## config.mk

```make
export PLATFORM = ihp-sg13g2
export DESIGN_NAME = fetch_ctrl
export DESIGN_NICKNAME = d
export VERILOG_FILES = /design/src/rtl/fetch_pkg.sv /design/src/rtl/hazard_detect.sv /design/src/rtl/fetch_ctrl.sv
export SDC_FILE = /design/constraint.sdc
export NUM_CORES = 1
export LEC_CHECK = 0
export BUFFER_PORTS_ARGS = -buffer_cell sg13g2_buf_2
export CAP_MARGIN = 20
export CORE_MARGIN = 18
export CORE_UTILIZATION = 33
export CTS_BUF_LIST = sg13g2_buf_4 sg13g2_buf_8
export DETAILED_ROUTE_END_ITERATION = 6
export PLACE_DENSITY_LB_ADDON = 0.15
export SYNTH_ARGS = -nofsm -noshare
export SYNTH_HDL_FRONTEND = slang
export SYNTH_SLANG_ARGS = --single-unit
export TNS_END_PERCENT = 5
```

## constraint.sdc

```tcl
create_clock -name clk -period 1.6 [get_ports clk]
set_clock_uncertainty 0.1 [all_clocks]
set_input_delay 0.32 -clock clk [delete_from_list [all_inputs] [get_ports clk]]
set_output_delay 0.32 -clock clk [all_outputs]
set_load 0.02 [all_outputs]
```

## src/rtl/fetch_pkg.sv

```systemverilog
// fetch_pkg: shared constants, FSM states and redirect-source encoding for the fetch front end.
package fetch_pkg;
  localparam logic [31:0] RESET_PC_DEF = 32'h8000_0000;
  localparam logic [31:0] IRQ_VEC_DEF  = 32'h8000_0004;
  localparam logic [31:0] EXC_VEC_DEF  = 32'h8000_0008;
  localparam logic [31:0] NOP          = 32'h0000_0000;
  typedef enum logic {FETCH, WAIT} state_e;
  // Encoded in ascending priority; SRC_SEQ means no redirect.
  typedef enum logic [2:0] {SRC_SEQ, SRC_BR, SRC_JUMP, SRC_JR, SRC_IRQ, SRC_EXC} src_e;
  function automatic logic is_trap(input src_e s);
    return s == SRC_EXC || s == SRC_IRQ;
  endfunction
endpackage

```

## src/rtl/hazard_detect.sv

```systemverilog
// hazard_detect: combinational load-use comparator between the load in EX and the sources in ID.
module hazard_detect (
  input  logic       i_mem_read,
  input  logic [4:0] i_ex_rt,
  input  logic [4:0] i_id_rs,
  input  logic [4:0] i_id_rt,
  output logic       o_hazard
);
  assign o_hazard = i_mem_read && |i_ex_rt && (i_ex_rt == i_id_rs || i_ex_rt == i_id_rt);
endmodule

```

## src/rtl/fetch_ctrl.sv

```systemverilog
// fetch_ctrl: MIPS IF stage - PC register, imem requests, stall/redirect/vectoring into IF/ID.
// DELAY_SLOT_EN: branches/jumps keep the fetched delay-slot instruction; traps still squash.
module fetch_ctrl
  import fetch_pkg::*;
#(
  parameter logic [31:0] RESET_PC = RESET_PC_DEF,
  parameter logic [31:0] IRQ_VEC  = IRQ_VEC_DEF,
  parameter logic [31:0] EXC_VEC  = EXC_VEC_DEF
) (
  input  logic        clk,
  input  logic        reset,
  output logic        imem_req,
  output logic [31:0] imem_addr,
  input  logic        imem_ready,
  input  logic [31:0] imem_rdata,
  output logic [31:0] pc_plus4,
  output logic [31:0] instr,
  output logic        if_id_write,
  output logic        if_flush,
  input  logic        id_ex_mem_read,
  input  logic [4:0]  id_ex_rt,
  input  logic [4:0]  if_id_rs,
  input  logic [4:0]  if_id_rt,
  input  logic        br_taken,
  input  logic [31:0] br_target,
  input  logic        jump,
  input  logic [31:0] jump_target,
  input  logic        jr,
  input  logic [31:0] jr_target,
  input  logic        irq,
  input  logic        exc,
  output logic        stall_out
);
  state_e      r_state, w_state_nxt;
  src_e        w_src;
  logic [31:0] r_pc, w_pc_nxt, w_target, w_pc4;
  logic        r_active, w_hz, w_stall, w_done, w_redir, w_squash;

  hazard_detect u_hazard (
    .i_mem_read(id_ex_mem_read),
    .i_ex_rt   (id_ex_rt),
    .i_id_rs   (if_id_rs),
    .i_id_rt   (if_id_rt),
    .o_hazard  (w_hz)
  );

  // r_active delays the first request to the first clock after reset release.
  always_ff @(posedge clk or negedge reset)
    if (!reset) begin
      r_state  <= FETCH;
      r_pc     <= RESET_PC;
      r_active <= 1'b0;
    end else begin
      r_state  <= w_state_nxt;
      r_pc     <= w_pc_nxt;
      r_active <= 1'b1;
    end

  always_comb begin
    w_pc4    = r_pc + 32'd4;
    w_stall  = r_active && w_hz && !exc;
    w_done   = r_active && imem_ready && !w_stall;
    w_src    = exc ? SRC_EXC : (irq && w_done) ? SRC_IRQ : jr ? SRC_JR :
               jump ? SRC_JUMP : br_taken ? SRC_BR : SRC_SEQ;
    w_redir  = r_active && !w_stall && w_src != SRC_SEQ;
    w_target = w_src == SRC_EXC ? EXC_VEC : w_src == SRC_IRQ ? IRQ_VEC :
               w_src == SRC_JR ? jr_target : w_src == SRC_JUMP ? jump_target : br_target;
`ifdef DELAY_SLOT_EN
    w_squash = is_trap(w_src);
`else
    w_squash = w_redir;
`endif
    w_pc_nxt    = w_redir ? {w_target[31:2], 2'b00} : w_done ? w_pc4 : r_pc;
    w_state_nxt = (imem_ready || w_redir || (r_state == FETCH && !r_active)) ? FETCH : WAIT;
    imem_req    = r_active;
    imem_addr   = r_pc;
    stall_out   = w_stall;
    if_id_write = r_active && !w_stall;
    if_flush    = w_done && !w_squash;
    instr       = w_done ? imem_rdata : NOP;
    pc_plus4    = w_done ? w_pc4 : 32'h0;
  end
endmodule

```

# Word level (Yosys, flattened, before mapping)
# Index checks and enable logic that the tools add are counted.
word_totals:
  register_bits: 33
  latch_bits: 0
  ram_bits: 0
  romBits: 0
  input_bits: 152
  output_inout_bits: 100
  word_cells: 39
  mem_count: 0
classes:
  addsub: 1
  n_mul: 0
  div_mod_pow: 0
  order_cmp: 0
  n_eq_ne: 6
  shifts: 0
  muxes: 13
  n_bitwise: 0
  reduce_logical: 17
ops:
  columns: ["operator", "n"]
  rows:
  - ["$mux 32", 8]
  - ["$add 32x3->32 const B", 1]
  - ["$eq 5x5->1", 2]
  - ["$logic_and 1x1->1", 10]
  - ["$eq 3x2->1 const B", 2]
  - ["$eq 3x3->1 const B", 2]
  - ["$mux 3", 2]
  - ["$reduce_or 5->1", 1]
  - ["$mux 2", 2]
  - ["$logic_not 1->1", 3]
  - ["$reduce_bool 3->1", 1]
  - ["$reduce_bool 2->1", 1]
  - ["$logic_or 1x1->1", 1]
  - ["$mux 1", 1]

# Depth between registers and ports, before layout
# Gate-level depths: netlist (run 1).
logic_depth:
  depth_word: 16
  depth_mapped: 11
  mapped_depth_nobuf: 6

# Modules after synthesis
# Synthesis (run 1) repeated with hierarchy kept, for this count alone.
hier_totals:
  cells_unflattened: 507
  area_unflattened_um2: 6070.8
by_module_without_submodules:
  columns: ["mod", "instances", "cells_each", "area_each_um2", "seq_area_each_um2"]
  rows:
  - ["fetch_ctrl", 1, 490, 5842.2, 1518.7]
  - ["hazard_detect", 1, 17, 228.6, 0.0]

# Worst setup path after synthesis (run 1)
# OpenSTA, ideal clock, no wires.
synth_timing:
  path_type: "register to output"
  startpoint: "register r_pc[2], in the netlist imem_addr[2]"
  endpoint: "output pc_plus4[26]"
  arrival_ns: 1.366
  required_ns: 1.180
  path_slack_ns: -0.186
  path_stages_with_launch: 11
  path_buffers: 4
  path_cell_list: "dfrbpq_1 buf_4 and4_1 buf_8 nand4_1 buf_4 nor2_2 buf_4 nand3_1 xor2_1 nor2_1"
synth_via:
  elab_chain_len: 2
synth_rtl:
  columns: ["item", "line_no", "rtl"]
  rows:
  - ["start, declared", "fetch_ctrl.sv:36", "logic [31:0] r_pc, w_pc_nxt, w_target, w_pc4;"]
  - ["start signal, assigned", "fetch_ctrl.sv:55", "r_pc <= w_pc_nxt;"]
  - ["$add 32x3->32", "fetch_ctrl.sv:60", "w_pc4 = r_pc + 32'd4;"]
  - ["$mux 32", "fetch_ctrl.sv:81", "pc_plus4 = w_done ? w_pc4 : 32'h0;"]
  - ["end, declared", "fetch_ctrl.sv:16", "output logic [31:0] pc_plus4,"]
# Every way passes these cells.

# Worst setup path after layout (run 1)
layout_timing:
  startpoint: "input id_ex_rt[4]"
  endpoint: "output instr[19]"
layout_via:
  elab_chain_len: 8
  word_cells_on_any_way: 11
  classes_between: "eq/ne: 2; mux: 1; reduce/logical: 8"
layout_rtl:
  columns: ["item", "line_no", "rtl"]
  rows:
  - ["start, declared", "fetch_ctrl.sv:21", "input logic [4:0] id_ex_rt,"]
  - ["$eq 5x5->1 or $reduce_or 5->1 (tied branches)", "hazard_detect.sv:9", "assign o_hazard = i_mem_read && |i_ex_rt && (i_ex_rt == i_id_rs || i_ex_rt == i_id_rt);"]
  - ["$logic_or 1x1->1 or $logic_and 1x1->1 (tied branches)", "hazard_detect.sv:9", null]
  - ["$logic_and 1x1->1 *", "hazard_detect.sv:9", null]
  - ["$logic_and 1x1->1 * (2 in series)", "fetch_ctrl.sv:61", "w_stall = r_active && w_hz && !exc;"]
  - ["$logic_not 1->1 *", "fetch_ctrl.sv:62", "w_done = r_active && imem_ready && !w_stall;"]
  - ["$logic_and 1x1->1 *", "fetch_ctrl.sv:62", null]
  - ["$mux 32 *", "fetch_ctrl.sv:80", "instr = w_done ? imem_rdata : NOP;"]
  - ["end, declared", "fetch_ctrl.sv:17", "output logic [31:0] instr,"]
# Every way passes the cells marked *; elsewhere a longest branch is shown, timed or not.

==> metrics.md, run 1 <==
| Metric | Value |
|---|---|
| Endpoints failing setup | 76 |
| Share of the synthesized area in the top cell type | 21.70% |
| Wl on Metal2 | 12,310 um |
| PnR worst setup slack | -0.2432 ns |
| Net count, final | 1,108 |
| Final min period | 1.843 ns |
| WL/cell | 27.18 um |
| Die Span X | 181.6 um |
| Power Total | 2840 uW |
| Ratio of final minimum period to clock period | 115.2% |
| Worst slack at placement | -0.2491 ns |
| Port Buffers | 241 |
| Metal3 wire len | 12,950 um |
| WHS Endpoint | imem_addr[31] |
| Reg-to-Reg Start | imem_addr[14] |
| Slowest stage cell, crit path | a22oi_1 |
| Clock Sinks | 31 |
| Hold WS | 0.2278 ns |
| Netlist cell types | 33 |
| HP Class | reg2reg |
| Ys flop type | dfrbpq_1 |
| Metal4 Wirelength | 861 um |
| Synth Warn # | 1 |
| Root Driver | buf_8 |
| # rows | 38 |
| RePlAce Congestion | 0.6221 |
| Max Freq | 542.5 MHz |
| Synth top area cells | dfrbpq_1, o21ai_1, a21oi_1 |
| Power Dens Cells | 253.3 nW/um^2 |
| WP buf/inv | 6 |
| CP endpoint kind | output pin |
| Unrepaired setup endpoints after global routing | true |
| FF-to-FF path depth | 9 |
| Most instantiated cells after synthesis | o21ai_1, nor2_1, a21oi_1, nand2_1, and2_1 |
| Max Cap Viol | 0 |
| DRC violations left | 0 |
| Tap Count | 0 |
| Worst-path clk slew | 0.02 ns |
| Share of the yosys chip area belonging to registers | 21.70% |
| Gr ovfl total | 0 |
| Worst-Skew Late Latency | 0.17 ns |
| Antenna violations before repair | 0 |
| Critical path, cell by cell | buf_16 -> buf_2 -> xor2_1 -> nor2_1 -> a22oi_1 -> nor2_2 -> nor2_2 -> buf_8 -> buf_8 -> buf_16 -> and2_1 -> buf_2 |
| Area Growth Syn to Fin | 60.25% |
| Max-slew violations | 0 |
| N_diodes | 0 |
| Post-CTS Hold Fix Bufs | 0 |
| Max FO, Critical Path | 7 |
| Status | complete, but fails checks |
| Worst Setup Path Type | in2out |
| Routed via count | 5,289 |
| Syn Inst Count | 603 |
| Share of layout cells above drive strength 1 | 36.94% |
| GRT Total Usage | 10.22% |
| Worst-Margin Slew | 0.2230 ns |
| CTS buffer count | 9 |
| Fin. Hold Viols | 0 |
| Starting Density | 33.61% |
| Leak | 0.6799 uW |
| Largest net degree at the start of global routing | 10 |
| Most common cell in the netlist | o21ai_1 |
| CTS max path bufs | 2 |
| Die H | 181.6 um |
| Slew margin rel. | 91.10% |
| Req. time, crit path | 1.18 ns |
| Core area | 20,820 um^2 |
| Layout fillers | 1,281 |
| Number of antenna-violating nets in the routed design | 0 |
| Mapped cell area | 6998 um^2 |
| Worst IR Drop VDD | 8.804 mV |
| Kind of cell adding the most delay to the critical path | buffers and inverters |
| Failing checks | setup timing |
| Min-delay src | imem_addr[31] |
| First-pass GRT wire length | 38,460 um |
| TritonCTS clock tree | done |
| Die Footprint | 32,990 um^2 |
| WP data arrival | 1.42 ns |
| Syn Area/Cell | 11.61 um^2 |
| Max-fanout violation count | 0 |
| Synth area leader | dfrbpq_1 |
| Crit start category | primary input |
| DRT Pass-1 Iters | 4 |
| Final HPWL DP | 22,000 um |
| CP max stage delay | 0.19 ns |
| FF-to-FF setup slack | 0.04 ns |
| Flops & latches, synth | 31 |
| Vias per std cell | 5.504 |
| H-Tree Depth | 3 |
| Routed WL | 26,120 um |
| I/O pin total | 252 |
| Hold path depth | 2 |
| Reg2reg end | imem_addr[21] |
| Number of global-route vias before repair | 5,477 |
| DRT iter0 DRCs | 225 |
## metrics by stage
| step | util [%] | area (um^2) | setup TNS, ns | std cells |
|---|---|---|---|---|
| global placement | 47.99 | 9992 | -15.71 | 931 |
| floorplan | - | 7192 | -3.276 | 606 |
| detailed placement | 47.99 | 9992 | -17.59 | 931 |
| finish | 53.86 | 11210 | -12.79 | 961 |
| global route | 53.86 | 11210 | -18.11 | 961 |
| CTS | 51.88 | 10800 | -11.49 | 956 |
## logic make-up after synthesis
logic type,share of synthesized area [%]
AOI/OAI and AO/OA,22.66
xor gates and xnor gates,8.297
other,0.2074
buffers and inverters,10.92
and+or+nand+nor,35.96
muxes,0.2593
DFF,21.70
## routing by layer
metal	GRT usage, %	vias to the layer above	share of wire [%]
Metal4	0.1902	0	3.3
Metal2	23.68	2391	47
Metal1	-	2773	-
Metal3	17.66	125	50
Metal5	0	-	0
## where the power goes
part	switching, uW	internal [uW]
sequential	27.2	1150
clock	238	425
combinational	517	486
## worst min-delay path, delay by kind of cell (launching register included)
family	cells	cell delay (ns)
AO/OA/AOI/OAI	1	0.04
AND/OR/NAND/NOR	1	0.06
flip-flops	1	0.18
## cell type report
cell class	count	area, um^2	area share, %
inverters	17	92.53	0.8251
tie cells	5	36.29	0.3236
flip-flops and latches	31	1530	13.64
clock buffers	9	212.3	1.893
clock inverters	7	38.10	0.3398
multi-input cells	483	4870	43.42
repair buffers	409	4436	39.56
## worst max path at each step
stage,from,to,slack [ns],depth (start not counted)
5_1_grt,id_ex_rt[4],instr[19],-0.30,12
6_report,id_ex_rt[4],instr[19],-0.24,12
3_5_place_dp,id_ex_rt[3],pc_plus4[5],-0.25,9
2_1_floorplan,imem_addr[3],pc_plus4[26],-0.06,10
3_3_place_gp,id_ex_rt[3],if_flush,-0.22,9
4_1_cts,id_ex_rt[4],pc_plus4[26],-0.21,9
## layout by cell type, fill, tap and decap left out, types with 6 or more instances in the layout
master / Yosys / routed
inv_1: 17 / 24
a21o_1: 22 / 22
buf_16: 0 / 8
nor4_1: 13 / 11
xnor2_1: 23 / 23
nand4_1: 12 / 12
o21ai_1: 69 / 69
nor2_1: 56 / 27
and2_1: 42 / 35
dfrbpq_1: 31 / 25
nand2_1: 49 / 49
nand2b_1: 23 / 23
buf_1: 36 / 119
or2_1: 8 / 6
buf_8: 4 / 52
nand3_1: 22 / 22
and2_2: 0 / 7
a21oi_1: 53 / 53
dfrbpq_2: 0 / 6
a22oi_1: 9 / 9
nor2_2: 3 / 32
a221oi_1: 7 / 7
nor2b_1: 20 / 20
buf_2: 22 / 234
xor2_1: 17 / 17
nor3_1: 13 / 10
## flip-flops by register name, summed over array words and instances, names as in the netlist
signal,flops
imem_req,1
imem_addr,30
## timing repair
action / in CTS / in global routing
setup buffers: 9 / 5
endpoints found under the setup margin: 80 / 92
pin swaps: 29 / 42
resized for setup: 57 / 47
Power figures use the tool's default switching activity.
==> run 2, diff against run 1 <==
--- a/config.mk
+++ b/config.mk
@@ -7,8 +7,10 @@
 export LEC_CHECK = 0
 export BUFFER_PORTS_ARGS = -buffer_cell sg13g2_buf_2
 export CAP_MARGIN = 20
+export CELL_PAD_IN_SITES_DETAIL_PLACEMENT = 0
+export CELL_PAD_IN_SITES_GLOBAL_PLACEMENT = 1
 export CORE_MARGIN = 18
-export CORE_UTILIZATION = 33
+export CORE_UTILIZATION = 30
 export CTS_BUF_LIST = sg13g2_buf_4 sg13g2_buf_8
 export DETAILED_ROUTE_END_ITERATION = 6
 export PLACE_DENSITY_LB_ADDON = 0.15
==> constraint.sdc (replaced) <==
create_clock -name clk -period 1.6 [get_ports clk]
set_clock_uncertainty 0.1 [all_clocks]
set_input_delay 0.32 -clock clk [delete_from_list [all_inputs] [get_ports clk]]
set_output_delay 0.32 -clock clk [all_outputs]
set_load 0.1 [all_outputs]
==> metrics.md, run 2 (same netlist as run 1, synthesis figures left out) <==
| Metric | Value |
|---|---|
| Die Span X | 188.7 um (+3.9%) |
| Clock Sinks | 31 (unchanged) |
| Final HPWL DP | 25,400 um (+15%) |
| Slew margin rel. | 90.71% (-0.39 points) |
| Post-Layout Inst Area | 13,110 um^2 (+17%) |
| PnR worst setup slack | -0.3127 ns (-0.06957 ns) |
| N_diodes | 0 (unchanged) |
| Root Driver | buf_8 |
| Min-delay src | imem_addr[31] |
| Status | complete, but fails checks |
| Gr ovfl total | 0 (unchanged) |
| Power Dens Cells | 264.6 nW/um^2 (+4.5%) |
| Fin. Hold Viols | 0 (unchanged) |
| Number of global-route vias before repair | 5,659 (+3.3%) |
| Worst-path clk slew | 0.03 ns (about the same) |
| Die Footprint | 35,620 um^2 (+8.0%) |
| Vias per std cell | 5.645 (+2.6%) |
| Most frequent cells in the layout | buf_2, buf_1, o21ai_1, buf_16, a21oi_1 |
| Final min period | 1.913 ns (+0.06957 ns) |
| Metal3 wire len | 13,920 um (+7.5%) |
| Worst-Skew Late Latency | 0.17 ns (about the same) |
| Tap Count | 0 (unchanged) |
| Endpoints failing setup | 69 (-9.2%) |
| Die H | 188.7 um (+3.9%) |
| Hold WS | 0.2233 ns (-0.004478 ns) |
| Commonest non-fill, non-tap cell in the layout | buf_2 |
| Unrepaired setup endpoints after global routing | true |
| HP Class | reg2reg |
| Share of layout cells above drive strength 1 | 40.89% (+3.9 points) |
| First-pass GRT wire length | 42,390 um (+10%) |
| Max-slew violations | 0 (unchanged) |
| Net count, final | 1,118 (+0.90%) |
| Reg-to-Reg Start | imem_addr[5] |
| DRT iter0 DRCs | 350 (+56%) |
| Largest net degree at the start of global routing | 9 (-1) |
| Metal4 Wirelength | 959 um (+11%) |
| Ratio of final minimum period to clock period | 119.5% (+4.3 points) |
| Worst IR Drop VDD | 11.52 mV (+31%) |
| Max Cap Viol | 0 (unchanged) |
| Routed via count | 5,481 (+3.6%) |
| Worst Setup Path Type | reg2out |
| Worst Setup SP | imem_addr[5] |
| FF-to-FF setup slack | -0.21 ns (-0.25 ns) |
| WP data arrival | 1.49 ns (+0.07 ns) |
| CTS buffer count | 9 (unchanged) |
| Wl on Metal2 | 14,520 um (+18%) |
| WL/cell | 30.27 um (+11%) |
| Routed WL | 29,390 um (+13%) |
| CP endpoint kind | output pin |
| Crit start category | register |
| H-Tree Depth | 3 (unchanged) |
| # rows | 40 (+5.3%) |
| DRC violations left | 0 (unchanged) |
| Starting Density | 30.42% (-3.2 points) |
| Max-fanout violation count | 0 (unchanged) |
| Area Growth Syn to Fin | 87.27% |
| Max FO, Critical Path | 4 (-3) |
| Core area | 23,010 um^2 (+10%) |
| Cell Area, Placed | 12,380 um^2 (+24%) |
| I/O pin total | 252 (unchanged) |
| Leak | 0.7583 uW (+12%) |
| Number of antenna-violating nets in the routed design | 0 (unchanged) |
| Port Buffers | 241 (unchanged) |
| Max FFs per register | 30 (unchanged) |
| Worst-Margin Slew | 0.2329 ns (+0.009805 ns) |
| RePlAce Congestion | 0.6401 (+2.9%) |
| Req. time, crit path | 1.18 ns (about the same) |
| Post-CTS Hold Fix Bufs | 0 (unchanged) |
| GRT Total Usage | 10.65% (+0.43 points) |
| Antenna violations before repair | 0 (unchanged) |
| TritonCTS clock tree | done |
| Failing checks | setup timing |
| DRT Pass-1 Iters | 4 (unchanged) |
| CTS max path bufs | 2 (unchanged) |
| Max Freq | 522.8 MHz (-3.6%) |
## run 2: path summary, 6_finish.rpt
kind,end,depth (start not counted)
worst max-delay path,pc_plus4[22],9
worst max register to register,imem_addr[19],15
worst min register to register,imem_addr[31],2
min in group asynchronous,imem_addr[15],1
max in group asynchronous,imem_addr[12],2
worst min-delay path,imem_addr[31],2
## run 2: what timing repair did
item | 4_1_cts | 5_1_grt
gates resized for setup | 19 | 53
pin swaps | 23 | 51
setup buffers | 11 | 7
setup endpoints to repair | 85 | 91
## run 2: area by class of cell
class	instances	area, um^2
Clock inverter	7	38.10
Fill cell	1341	9901
Inverter	17	92.53
Timing Repair Buffer	419	6225
Clock buffer	9	212.3
Tie cell	5	36.29
Sequential cell	31	1555
Multi-Input combinational cell	483	4946
## run 2: per-stage QoR
step	utilization, %	power, uW	setup TNS [ns]	instances	setup WS, ns
after floorplan	-	2125	-23.42	606	-0.4935
final	56.96	3468	-12.29	971	-0.3127
after global routing	56.96	3600	-18.61	971	-0.3794
after detailed placement	53.79	2764	-20.10	937	-0.2703
after CTS	55.88	3449	-14.13	964	-0.2557
after global placement	53.79	2744	-18.92	937	-0.2712
## run 2: power breakdown
part	switching, uW	internal [uW]	total, uW
Combinational	982	634	1620
Sequential	26.4	1160	1180
Clock	245	425	670
Total	1250	2210	3470
## run 2: per-layer routing
| layer | GRT usage, % | vias up | share of wire [%] |
|---|---|---|---|
| Metal1 | - | 2785 | - |
| Metal2 | 25.37 | 2537 | 49 |
| Metal3 | 18.01 | 159 | 47 |
| Metal4 | 0 | 0 | 3.3 |
| Metal5 | 0 | - | 0 |
## run 2: worst max-delay path, stage by stage (launching register included)
cell and delay, ns:
dfrbpq_2 0.19, and4_2 0.21, buf_1 0.08, nand4_1 0.08
buf_2 0.13, buf_8 0.08, or3_1 0.16, xnor2_1 0.14
nor2_2 0.13, buf_16 0.12
